## src/rtl/i2c_color_poll_ctrl.sv

```systemverilog
`default_nettype none
// ============================================================================
// Module      : i2c_color_poll_ctrl
// Description : Sequencer for the colour-sensor I2C read engine. Launches a
//               fixed burst register read periodically (i_enable) or on demand
//               (i_trigger), checks that the engine goes busy and finishes in
//               time, latches the returned 48-bit sample and flags failures.
// Optional    : define POLL_RETRY_EN to retry a failed read up to MAX_RETRY
//               times before raising o_err.
// Ports       : i_clk, i_rst (sync, active high)
//               i_enable / i_trigger / i_clr_err   - top-level control
//               o_rd_start, o_dev_addr, o_reg_addr, o_bytes_number,
//               i_rd_done, i_rd_data               - read engine handshake
//               o_sample, o_valid, o_busy, o_err, o_sample_cnt - status
// Revision    : 1.0 - initial release
// ============================================================================
module i2c_color_poll_ctrl #(
   parameter logic [6:0]  DEV_ADDR       = 7'h29,
   parameter logic [7:0]  REG_ADDR       = 8'h96,
   parameter logic [2:0]  BYTES_M1       = 3'd5,
   parameter int unsigned POLL_CYCLES    = 1000000,
   parameter int unsigned BUSY_WAIT      = 8,
   parameter int unsigned TIMEOUT_CYCLES = 4096
`ifdef POLL_RETRY_EN
   ,parameter int unsigned MAX_RETRY     = 3
`endif
) (
   input  logic        i_clk,
   input  logic        i_rst,
   input  logic        i_enable,
   input  logic        i_trigger,
   input  logic        i_clr_err,
   output logic        o_rd_start,
   output logic [6:0]  o_dev_addr,
   output logic [7:0]  o_reg_addr,
   output logic [2:0]  o_bytes_number,
   input  logic        i_rd_done,
   input  logic [47:0] i_rd_data,
   output logic [47:0] o_sample,
   output logic        o_valid,
   output logic        o_busy,
   output logic        o_err,
   output logic [15:0] o_sample_cnt
);

   localparam int unsigned CYC_MAX = (TIMEOUT_CYCLES > BUSY_WAIT) ? TIMEOUT_CYCLES : BUSY_WAIT;
   localparam int CYC_W  = (CYC_MAX > 2) ? $clog2(CYC_MAX) : 1;
   localparam int POLL_W = (POLL_CYCLES > 2) ? $clog2(POLL_CYCLES) : 1;

   localparam logic [CYC_W-1:0]  BUSY_LAST    = CYC_W'(BUSY_WAIT - 1);
   localparam logic [CYC_W-1:0]  TIMEOUT_LAST = CYC_W'(TIMEOUT_CYCLES - 1);
   localparam logic [POLL_W-1:0] POLL_LAST    = POLL_W'(POLL_CYCLES - 1);

`ifdef POLL_RETRY_EN
   localparam int RETRY_W = (MAX_RETRY > 1) ? $clog2(MAX_RETRY + 1) : 1;
   localparam logic [RETRY_W-1:0] RETRY_MAX = RETRY_W'(MAX_RETRY);
`endif

   typedef enum logic [2:0] {
      S_IDLE      = 3'd0,
      S_START     = 3'd1,
      S_WAIT_BUSY = 3'd2,
      S_WAIT_DONE = 3'd3,
      S_LATCH     = 3'd4,
      S_FAIL      = 3'd5,
      S_WAIT_POLL = 3'd6
   } state_t;

   state_t            state_q, state_d;
   logic [CYC_W-1:0]  cyc_cnt_q, cyc_cnt_d;
   logic [POLL_W-1:0] poll_cnt_q, poll_cnt_d;
   logic [47:0]       sample_q, sample_d;
   logic [15:0]       sample_cnt_q, sample_cnt_d;
   logic              err_q, err_d;
`ifdef POLL_RETRY_EN
   logic [RETRY_W-1:0] retry_q, retry_d;
`endif

   assign o_dev_addr     = DEV_ADDR;
   assign o_reg_addr     = REG_ADDR;
   assign o_bytes_number = BYTES_M1;
   assign o_sample       = sample_q;
   assign o_sample_cnt   = sample_cnt_q;
   assign o_err          = err_q;

   always_ff @(posedge i_clk) begin
      if (i_rst) begin
         state_q      <= S_IDLE;
         cyc_cnt_q    <= '0;
         poll_cnt_q   <= '0;
         sample_q     <= '0;
         sample_cnt_q <= '0;
         err_q        <= 1'b0;
`ifdef POLL_RETRY_EN
         retry_q      <= '0;
`endif
      end else begin
         state_q      <= state_d;
         cyc_cnt_q    <= cyc_cnt_d;
         poll_cnt_q   <= poll_cnt_d;
         sample_q     <= sample_d;
         sample_cnt_q <= sample_cnt_d;
         err_q        <= err_d;
`ifdef POLL_RETRY_EN
         retry_q      <= retry_d;
`endif
      end
   end

   always_comb begin
      state_d      = state_q;
      cyc_cnt_d    = cyc_cnt_q;
      poll_cnt_d   = poll_cnt_q;
      sample_d     = sample_q;
      sample_cnt_d = sample_cnt_q;
      err_d        = err_q;
`ifdef POLL_RETRY_EN
      retry_d      = retry_q;
`endif
      o_rd_start   = 1'b0;
      o_valid      = 1'b0;
      o_busy       = 1'b0;

      // A clear is overridden below if a failure sets the flag this cycle.
      if (i_clr_err) begin
         err_d = 1'b0;
      end

      unique case (state_q)
         S_IDLE: begin
            if ((i_enable || i_trigger) && i_rd_done) begin
               state_d = S_START;
            end
         end

         S_START: begin
            o_rd_start = 1'b1;
            o_busy     = 1'b1;
            cyc_cnt_d  = '0;
            state_d    = S_WAIT_BUSY;
         end

         S_WAIT_BUSY: begin
            o_busy = 1'b1;
            if (!i_rd_done) begin
               cyc_cnt_d = '0;
               state_d   = S_WAIT_DONE;
            end else if (cyc_cnt_q == BUSY_LAST) begin
               state_d = S_FAIL;
            end else begin
               cyc_cnt_d = cyc_cnt_q + 1'b1;
            end
         end

         S_WAIT_DONE: begin
            o_busy = 1'b1;
            // Done is checked before the timeout so a simultaneous rise wins.
            // Sample and count are loaded on entry to S_LATCH so that they
            // are already updated while o_valid is high.
            if (i_rd_done) begin
               sample_d     = i_rd_data;
               sample_cnt_d = sample_cnt_q + 16'd1;
               state_d      = S_LATCH;
            end else if (cyc_cnt_q == TIMEOUT_LAST) begin
               state_d = S_FAIL;
            end else begin
               cyc_cnt_d = cyc_cnt_q + 1'b1;
            end
         end

         S_LATCH: begin
            o_busy     = 1'b1;
            o_valid    = 1'b1;
            poll_cnt_d = POLL_LAST;
            state_d    = S_WAIT_POLL;
`ifdef POLL_RETRY_EN
            retry_d    = '0;
`endif
         end

         S_FAIL: begin
`ifdef POLL_RETRY_EN
            if (retry_q < RETRY_MAX) begin
               retry_d = retry_q + 1'b1;
               state_d = S_START;
            end else begin
               // Budget is per poll: the next poll starts with a fresh count.
               retry_d    = '0;
               err_d      = 1'b1;
               poll_cnt_d = POLL_LAST;
               state_d    = S_WAIT_POLL;
            end
`else
            err_d      = 1'b1;
            poll_cnt_d = POLL_LAST;
            state_d    = S_WAIT_POLL;
`endif
         end

         S_WAIT_POLL: begin
            if (i_trigger && i_rd_done) begin
               state_d = S_START;
            end else if (poll_cnt_q == '0) begin
               state_d = i_enable ? S_START : S_IDLE;
            end else begin
               poll_cnt_d = poll_cnt_q - 1'b1;
            end
         end

         default: begin
            state_d = S_IDLE;
         end
      endcase
   end

endmodule
`default_nettype wire
```

## config.mk

```make
export PLATFORM = ihp-sg13g2
export DESIGN_NAME = i2c_color_poll_ctrl
export DESIGN_NICKNAME = d
export VERILOG_FILES = /design/src/rtl/i2c_color_poll_ctrl.sv
export SDC_FILE = /design/constraint.sdc
export NUM_CORES = 1
export LEC_CHECK = 0
export ABC_AREA = 1
export BUFFER_PORTS_ARGS = -buffer_cell sg13g2_buf_2
export CAP_MARGIN = 5
export CORE_AREA = 22 22 207 118
export DETAILED_ROUTE_END_ITERATION = 16
export DIE_AREA = 0 0 229 140
export GPL_TIMING_DRIVEN = 0
export PLACE_DENSITY = 0.82
export SYNTH_ARGS = -nofsm -noshare
export SYNTH_HDL_FRONTEND = slang
export SYNTH_SLANG_ARGS = --single-unit
```

## constraint.sdc

```tcl
create_clock -name i_clk -period 2.4 [get_ports i_clk]
set_clock_uncertainty 0.2 [all_clocks]
set_input_delay 0.12 -clock i_clk [delete_from_list [all_inputs] [get_ports i_clk]]
set_output_delay 0.12 -clock i_clk [all_outputs]
set_load 0.05 [all_outputs]
```

==> results.tsv, run 1 <==
metric	value	unit
status	complete, but fails checks	
failing checks	max-fanout violations	
CTS tree	built	
Routed Metal4 length	1070	um
Hold Fails Final Rpt	0	
pre-CTS WS	-721	ps
Max-slew headroom	0.870	
unrepaired setup endpoints after global routing	yes	
first-pass GRT wire length	35800	um
Fill cells	719	
gpl congestion	0.561	
crit share post-route	0.964	
final WL	23700	um
number of max-fanout violations in the final report	1	
cell count after synthesis	602	
pin count of the biggest net entering global routing	17	
Critical Path AT	2280	ps
Final HPWL DP	16900	um
die width	229	um
vias in the first global route	5249	
PD cells	457	nW/um^2
Crit Path Max Fanout	3	
placed cells	865	
Clock Latency Late Sink	290	ps
WHS	84.3	ps
synth unique cells	32	
Syn-to-layout area delta	49.0	%
Worst Setup Start Kind	flip-flop	
grt ovf	0	
Top Layer Used	Metal5	
Die H	140	um
drt drc	0	
final non-filler cell total	1014	
I/O pin cnt	140	
1st-pass router iterations	5	
# diodes	0	
final setup violation count	0	
VDD IR max	8.56	mV
Final WS setup	86.1	ps
Avg Synthesized Cell Area	15.1	sq um
antenna violations before repair	0	
Yosys reg bits	100	
Sink Count	100	
synth warn	1	
std cell rows	25	
Leakage Power	354	nW
Fmax	432	MHz
worst min-delay path class	flip-flop to flip-flop	
layout cell share with drive strength beyond 1	0.192	
WL Metal3	9650	um
Slew Viols, Final	0	
sequential share of the synthesized area	0.541	
tap cells	0	
fin crit period	2310	ps
Clk Tree Root Cell	buf_8	
antenna viol nets, final	0	
via density per instance	5.17	
H-tree depth	4	
WP data required	2370	ps
die area	32100	sq um
DR iter-0 viols	282	
GR Util All Layers	0.0970	
Clk pin slew, worst setup/hold paths	30	ps
Max clock buf depth	2	
DR WL/cell	23.3	um
IO buf count	120	
synthesized area	9060	sq um
via count	5247	
Initial Utilization	0.519	
cts bufs inserted	17	
nets@finish	1058	
core area	17500	sq um
worst slew pin tran	325	ps
Metal2 wire length	12900	um
Worst Setup End Kind	flip-flop	
total of max-cap violations	0	
WS Path Type	flip-flop to flip-flop	
==> power by group <==
| group | switching, mW | internal, mW | total (mW) |
|---|---|---|---|
| Sequential | 0.0787 | 2.52 | 2.60 |
| Combinational | 1.14 | 0.907 | 2.05 |
| Clock | 0.514 | 1.01 | 1.53 |
==> layout by cell type, fill, tap and decap left out, types with 4 or more instances in the layout <==
master         count
buf_1            124
o21ai_1           67
nor2_1            36
dlygate4sd3_1     54
buf_8              4
xnor2_1            7
dfrbpq_1          98
nor3_1            23
buf_16            17
nand2_1           51
nand2b_1          10
a21oi_1           84
a21oi_2            8
nor3_2             6
nor2b_2            4
tielo              9
nand2_2            9
nand4_1            6
nor4_1             5
inv_1            110
tiehi            109
buf_4              4
buf_2            129
nand3_1           16
nor2_2             9
==> kinds of logic after synthesis <==
kind of cell,synth area share
buffers and inverters,0.109
other,0.00160
and+or+nand+nor,0.168
AOI/OAI and AO/OA,0.168
xor gates and xnor gates,0.0128
DFF,0.541
==> worst max-delay path, cell delays in order, from the launching register on <==
cell      delay, ps
dfrbpq_2        200
nor2_2           70
nand4_1         140
buf_1           110
buf_1            60
buf_1            60
buf_1            60
buf_1            60
buf_1            70
buf_1            70
buf_1            70
buf_1            70
buf_1            70
buf_1            70
buf_1            70
buf_1            70
buf_1            70
buf_1            70
buf_1            60
buf_1            70
buf_2            80
buf_8            80
o21ai_1          80
nand2b_1         70
nand2_1          40
a21oi_1          60
==> sequential cells by signal, indices dropped and copies added (netlist names) <==
| name | cells |
|---|---|
| cyc_cnt_q | 12 |
| o_sample_cnt | 16 |
| o_sample | 48 |
| poll_cnt_q | 20 |
| o_err | 1 |
| state_q | 3 |
==> synth_stat cells <==
| cell type | n | area share |
|---|---|---|
| a21o_1 | 2 | 0.0028 |
| a21oi_1 | 87 | 0.087 |
| a21oi_2 | 5 | 0.0080 |
| a221oi_1 | 1 | 0.0016 |
| a22oi_1 | 1 | 0.0012 |
| and2_1 | 2 | 0.0020 |
| buf_1 | 40 | 0.032 |
| buf_16 | 1 | 0.0050 |
| buf_2 | 4 | 0.0040 |
| buf_4 | 2 | 0.0032 |
| buf_8 | 1 | 0.0026 |
| dfrbpq_1 | 100 | 0.54 |
| inv_1 | 98 | 0.059 |
| inv_2 | 1 | 0.00080 |
| inv_4 | 2 | 0.0024 |
| nand2_1 | 58 | 0.046 |
| nand2_2 | 2 | 0.0024 |
| nand2b_1 | 10 | 0.010 |
| nand3_1 | 16 | 0.016 |
| nand3b_1 | 1 | 0.0014 |
| nand4_1 | 6 | 0.0072 |
| nor2_1 | 43 | 0.034 |
| nor2_2 | 2 | 0.0024 |
| nor2b_1 | 6 | 0.0060 |
| nor3_1 | 23 | 0.023 |
| nor3_2 | 6 | 0.011 |
| nor4_1 | 5 | 0.0060 |
| o21ai_1 | 67 | 0.067 |
| tiehi | 1 | 0.00080 |
| tielo | 1 | 0.00080 |
| xnor2_1 | 7 | 0.011 |
| xor2_1 | 1 | 0.0016 |
==> final timing paths <==
kind | startpoint | end | slack, ps | cells after the start
worst max-delay path | poll_cnt_q[1] | poll_cnt_q[6] | 90 | 25
worst min-delay path | o_sample[13] | o_sample[13] | 80 | 2
worst max register to register | poll_cnt_q[1] | poll_cnt_q[6] | 90 | 25
worst min register to register | o_sample[13] | o_sample[13] | 80 | 2
==> stage by stage <==
step / setup TNS, ps / total power, mW / util / area [sq um]
CTS: 0 / 6.10 / 0.771 / 13500
floorplan: 0 / 3.57 / - / 9900
global placement: -22.5 / 3.82 / 0.629 / 11000
global route: -182 / 6.46 / 0.773 / 13500
finish: 0 / 6.18 / 0.773 / 13500
detailed placement: -11400 / 3.92 / 0.641 / 11200
==> final cells by class <==
type | count | area [sq um] | area share
sequential | 100 | 4900 | 0.363
timing repair buffer | 267 | 2700 | 0.200
multi-input combinational | 351 | 3240 | 0.240
buffer | 48 | 425 | 0.0314
inverter | 101 | 562 | 0.0416
clock buffer | 17 | 749 | 0.0555
tie | 118 | 856 | 0.0634
clock inverter | 12 | 65.3 | 0.00484
==> routing by layer <==
layer / up-vias / track usage
Metal5: - / 0
Metal4: 4 / 0.00642
Metal3: 183 / 0.144
Metal2: 2353 / 0.251
Metal1: 2707 / -
==> repair_timing <==
action	in CTS	in global routing
gates resized for setup	16	22
pin swaps	8	14
hold buffers	54	0
setup endpoints to repair	34	35
setup buffers	76	12
endpoints found under the hold margin	56	0
Note: power is estimated with default switching activity, not from simulation.
==> run 2: changes to the inputs <==
PLACE_DENSITY = 0.81   (was 0.82)
==> run 2 against run 1 <==
The run still ends with max-fanout violations unresolved. Cell count shrank 2.0%. Hold slack lost 0.54 ps. Design area shrank 1.3%. Sequential share of layout area grew 0.49 points. Largest cell class unchanged. Largest power group unchanged.
==> results.tsv, run 2 (same netlist as run 1, synthesis figures left out) <==
metric	value	unit	change
Critical Path AT	2280	ps	about the same
layout cell share with drive strength beyond 1	0.191		-0.00116
Max-slew headroom	0.879		+0.00909
# diodes	0		unchanged
vias in the first global route	5374		+2.4%
WP data required	2370	ps	about the same
Worst Setup Start Kind	flip-flop		
placed cells	865		unchanged
via density per instance	5.34		+3.3%
max reg flops	48		unchanged
Die H	140	um	unchanged
drt drc	0		unchanged
worst slew pin tran	303	ps	-22.8 ps
Fmax	433	MHz	+0.18%
I/O pin cnt	140		unchanged
worst min-delay path class	flip-flop to flip-flop		
pre-CTS WS	-805	ps	-84.3 ps
GR Util All Layers	0.101		+0.00433
WHS	83.7	ps	-0.538 ps
pin count of the biggest net entering global routing	17		unchanged
1st-pass router iterations	5		unchanged
max incr delay on CP	210	ps	about the same
Final HPWL DP	17500	um	+3.5%
Reg2Reg Setup Slack	90	ps	about the same
Clk pin slew, worst setup/hold paths	30	ps	about the same
failing checks	max-fanout violations		
Syn-to-layout area delta	47.1	%	
Slew Viols, Final	0		unchanged
Initial Utilization	0.519		unchanged
CP max-delay cell	dfrbpq_2		
grt ovf	0		unchanged
Clock Latency Late Sink	300	ps	about the same
core area	17500	sq um	unchanged
Worst Setup End Kind	flip-flop		
number of max-fanout violations in the final report	1		unchanged
fin crit period	2310	ps	-4.08 ps
CTS tree	built		
commonest cells after routing, fill and taps aside	buf_2, inv_1, tiehi, buf_1, dfrbpq_1		
via count	5311		+1.2%
antenna viol nets, final	0		unchanged
Final WS setup	90.2	ps	+4.08 ps
status	complete, but fails checks		
Buf/Inv on CP	3		-16
antenna violations before repair	0		unchanged
final setup violation count	0		unchanged
final WL	24700	um	+4.5%
CP top delay family	simple AND/OR/NAND/NOR gates		
tap cells	0		unchanged
die width	229	um	unchanged
nets@finish	1038		-1.9%
Sink Count	100		unchanged
DR WL/cell	24.9	um	+6.6%
total of max-cap violations	0		unchanged
Clk Tree Root Cell	buf_8		
final non-filler cell total	994		-2.0%
cts bufs inserted	17		unchanged
VDD IR max	5.84	mV	-32%
crit share post-route	0.962		-0.00170
Leakage Power	367	nW	+3.8%
crit-path cells	inv_1 > nor2_2 > nand3_1 > buf_2 > buf_4 > nor3_2 > nand2_2 > nor3_2 > nand2_2 > nor3_2 > nand2_2 > nor2_2 > nand2_2 > nor2_2 > nand2_2 > nor2b_2 > o21ai_1 > nor2b_1		
gpl congestion	0.561		unchanged
WS Path Type	flip-flop to flip-flop		
commonest non-fill, non-tap cell in the layout	buf_2		
PD cells	442	nW/um^2	-3.3%
IO buf count	120		unchanged
Crit Path Max Fanout	8		+5
Crit path top cell by count	nand2_2		
first-pass GRT wire length	37000	um	+3.4%
die area	32100	sq um	unchanged
DR iter-0 viols	448		+59%
std cell rows	25		unchanged
Max clock buf depth	2		unchanged
Hold Fails Final Rpt	0		unchanged
H-tree depth	4		unchanged
-- run 2: cell types whose count changed in the layout (fill, tap and decap cells not counted), moves of 2 or more --
cell     delta
buf_2       -3
a21oi_2     -2
buf_1      -16
a21oi_1     +2
-- run 2: final cells by class --
type	instances	area [sq um]
clock buffer	17	749
sequential	100	4900
fill	707	4130
buffer	47	417
clock inverter	12	65.3
inverter	101	562
multi-input combinational	351	3230
timing repair buffer	248	2540
tie	118	856
-- run 2: path summary, 6_finish.rpt --
check | start | end | cells past startpoint
max | state_q[1] | o_sample_cnt[14] | 18
min | o_sample[42] | o_sample[42] | 2
max reg2reg | state_q[1] | o_sample_cnt[14] | 18
min reg2reg | o_sample[42] | o_sample[42] | 2
-- run 2: worst reg2reg max path: cells and delay by family (launching register included) --
| family | cells | stage delay (ps) |
|---|---|---|
| AND/OR/NAND/NOR | 14 | 1420 |
| buffers and inverters | 3 | 290 |
| flip-flops | 1 | 210 |
| AO/OA/AOI/OAI | 1 | 70 |
-- run 2: routing by layer --
layer	up-vias	track usage	routed length (um)
Metal1	2661	-	-
Metal2	2429	0.264	13200
Metal3	217	0.151	10200
Metal4	4	0.00433	1350
Metal5	-	0	25
-- run 2: power by group --
group | switching [mW] | internal, mW
registers | 0.0899 | 2.52
logic | 1.07 | 0.688
clock network | 0.520 | 1.01
-- run 2: repair_timing --
| action | 4_1_cts | 5_1_grt |
|---|---|---|
| endpoints found under the setup margin | 36 | 32 |
| pin swaps | 7 | 18 |
| hold endpoints to repair | 57 | 0 |
| gates resized for setup | 17 | 14 |
| hold buffers | 54 | 0 |
| setup buffers | 44 | 15 |
-- run 2: through the flow --
stage | power [mW] | area [sq um] | TNS (ps) | util
2_1_floorplan | 3.57 | 9900 | 0 | -
3_3_place_gp | 3.83 | 11000 | -462 | 0.629
3_5_place_dp | 3.93 | 11200 | -13910 | 0.641
4_1_cts | 5.85 | 13200 | 0 | 0.758
5_1_grt | 6.13 | 13300 | -167 | 0.763
6_report | 5.90 | 13300 | 0 | 0.763
==> run 3: changes to the inputs <==
RECOVER_POWER = 25   (was default)
==> run 3 against run 2 <==
The flow still finishes with violations (max-fanout violations). Sequential power hardly changed. Via count is 0.47% lower. Maximum frequency is 0.22% lower. Flip-flop and latch count stayed put. Non-clock buffer count stayed put. Worst setup slack worse by 5.1 ps. Register-to-register slack hardly changed. Largest cell class unchanged. Largest power group unchanged.
==> results.tsv, run 3 (same netlist as run 1, synthesis figures left out) <==
metric	value	unit	change
Clk Tree Root Cell	buf_8		
Fmax	432	MHz	-0.22%
# diodes	0		unchanged
crit path launch	state_q[1]		
die area	32100	sq um	unchanged
final non-filler cell total	994		unchanged
GR Util All Layers	0.101		unchanged
vias in the first global route	5374		unchanged
IO buf count	120		unchanged
std cell rows	25		unchanged
Final HPWL DP	17500	um	unchanged
fin crit period	2310	ps	+5.11 ps
crit share post-route	0.965		+0.00213
grt ovf	0		unchanged
VDD IR max	5.85	mV	about the same
I/O pin cnt	140		unchanged
commonest non-fill, non-tap cell in the layout	buf_1		
worst min-delay path class	flip-flop to flip-flop		
Syn-to-layout area delta	46.3	%	
cts bufs inserted	17		unchanged
PD cells	443	nW/um^2	+0.23%
WS Path Type	flip-flop to flip-flop		
Worst Setup Start Kind	flip-flop		
Clk pin slew, worst setup/hold paths	30	ps	about the same
CTS tree	built		
Final TNS setup	0	ps	unchanged
Core Util, Final	0.759		-0.00426
Crit path top cell by count	nand2_2		
via count	5286		-0.47%
CP top delay family	simple AND/OR/NAND/NOR gates		
status	complete, but fails checks		
via density per instance	5.32		-0.47%
Slew Viols, Final	0		unchanged
reg2reg path depth	18		unchanged
CP max-delay cell	dfrbpq_2		
Max clock buf depth	2		unchanged
hold path endpoint	o_sample[7]		
antenna violations before repair	0		unchanged
DR iter-0 viols	431		-3.8%
Crit Path Max Fanout	8		unchanged
Hold Startpoint	o_sample[7]		
max incr delay on CP	210	ps	about the same
final WL	24600	um	-0.35%
Leakage Power	365	nW	-0.66%
placed cells	865		unchanged
Buf/Inv on CP	3		unchanged
core area	17500	sq um	unchanged
antenna viol nets, final	0		unchanged
die width	229	um	unchanged
1st-pass router iterations	5		unchanged
gpl congestion	0.561		unchanged
failing checks	max-fanout violations		
drt drc	0		unchanged
Sink Count	100		unchanged
WHS	83.0	ps	-0.738 ps
WP data required	2370	ps	about the same
R2R Path Start	state_q[1]		
Hold Fails Final Rpt	0		unchanged
Max-slew headroom	0.879		about the same
tap cells	0		unchanged
hold path cells	2		unchanged
worst slew pin tran	303	ps	+0.431 ps
number of max-fanout violations in the final report	1		unchanged
pin count of the biggest net entering global routing	17		unchanged
Worst Setup End Kind	flip-flop		
first-pass GRT wire length	37000	um	unchanged
H-tree depth	4		unchanged
commonest cells after routing, fill and taps aside	buf_1, inv_1, tiehi, dfrbpq_1, a21oi_1		
Initial Utilization	0.519		unchanged
Die H	140	um	unchanged
Critical Path AT	2290	ps	about the same
total of max-cap violations	0		unchanged
crit-path cells	inv_1 > nor2_2 > nand3_1 > buf_2 > buf_4 > nor3_2 > nand2_2 > nor3_2 > nand2_2 > nor3_2 > nand2_2 > nor2_2 > nand2_2 > nor2_2 > nand2_2 > nor2b_2 > o21ai_1 > nor2b_1		
final setup violation count	0		unchanged
nets@finish	1038		unchanged
r2r endpoint	o_sample_cnt[14]		
layout cell share with drive strength beyond 1	0.150		-0.0412
Reg2Reg Setup Slack	90	ps	about the same
max reg flops	48		unchanged
DR WL/cell	24.8	um	-0.35%
Clock Latency Late Sink	300	ps	about the same
==> run 3: cell types whose count changed in the layout (fill, tap and decap cells not counted) <==
cell,previous run,this run
buf_1,108,149
buf_2,126,85
==> run 3: how the worst max path moves through the flow <==
stage | depth (start not counted) | slack (ps) | endpoint
final | 18 | 90 | o_sample_cnt[14]
after global routing | 18 | -90 | o_sample_cnt[14]
after CTS | 16 | 0.4 | state_q[0]
after detailed placement | 16 | -810 | state_q[0]
after global placement | 14 | -50 | state_q[0]
after floorplan | 14 | 260 | state_q[0]
==> run 3: worst min-delay path: stages, from the launching register on <==
cell	delay, ps
dfrbpq_1	170
inv_1	30
a21oi_1	50
==> run 3: cell type report <==
class | instances | area [sq um]
Buffer | 47 | 417
Fill cell | 737 | 4210
Tie cell | 118 | 856
Clock buffer | 17 | 749
Inverter | 101 | 562
Multi-Input combinational cell | 351 | 3230
Clock inverter | 12 | 65.3
Timing Repair Buffer | 248 | 2470
Sequential cell | 100 | 4900
==> run 3: per-stage QoR <==
| step | power (mW) | area, sq um | setup WS (ps) |
|---|---|---|---|
| floorplan | 3.57 | 9900 | 259 |
| global placement | 3.83 | 11000 | -46.6 |
| detailed placement | 3.93 | 11200 | -805 |
| CTS | 5.85 | 13200 | 0.355 |
| global route | 6.12 | 13300 | -89.2 |
| finish | 5.88 | 13300 | 85.1 |
==> run 3: routing by layer <==
| layer | track usage | vias to the layer above | wire length (um) |
|---|---|---|---|
| Metal5 | 0 | - | 24 |
| Metal2 | 0.264 | 2417 | 13100 |
| Metal4 | 0.00433 | 4 | 1430 |
| Metal3 | 0.151 | 205 | 10100 |
| Metal1 | - | 2660 | - |
==> run 3: where the power goes <==
part           switching, mW  internal, mW
Combinational           1.06         0.673
Clock                  0.519          1.01
Sequential            0.0887          2.52
Total                   1.67          4.21
==> run 3: timing repair <==
item | CTS | global route
setup endpoints to repair | 36 | 32
hold buffers | 54 | 0
setup buffers | 44 | 15
endpoints found under the hold margin | 57 | 0
gates resized for setup | 17 | 14
pin swaps | 7 | 18
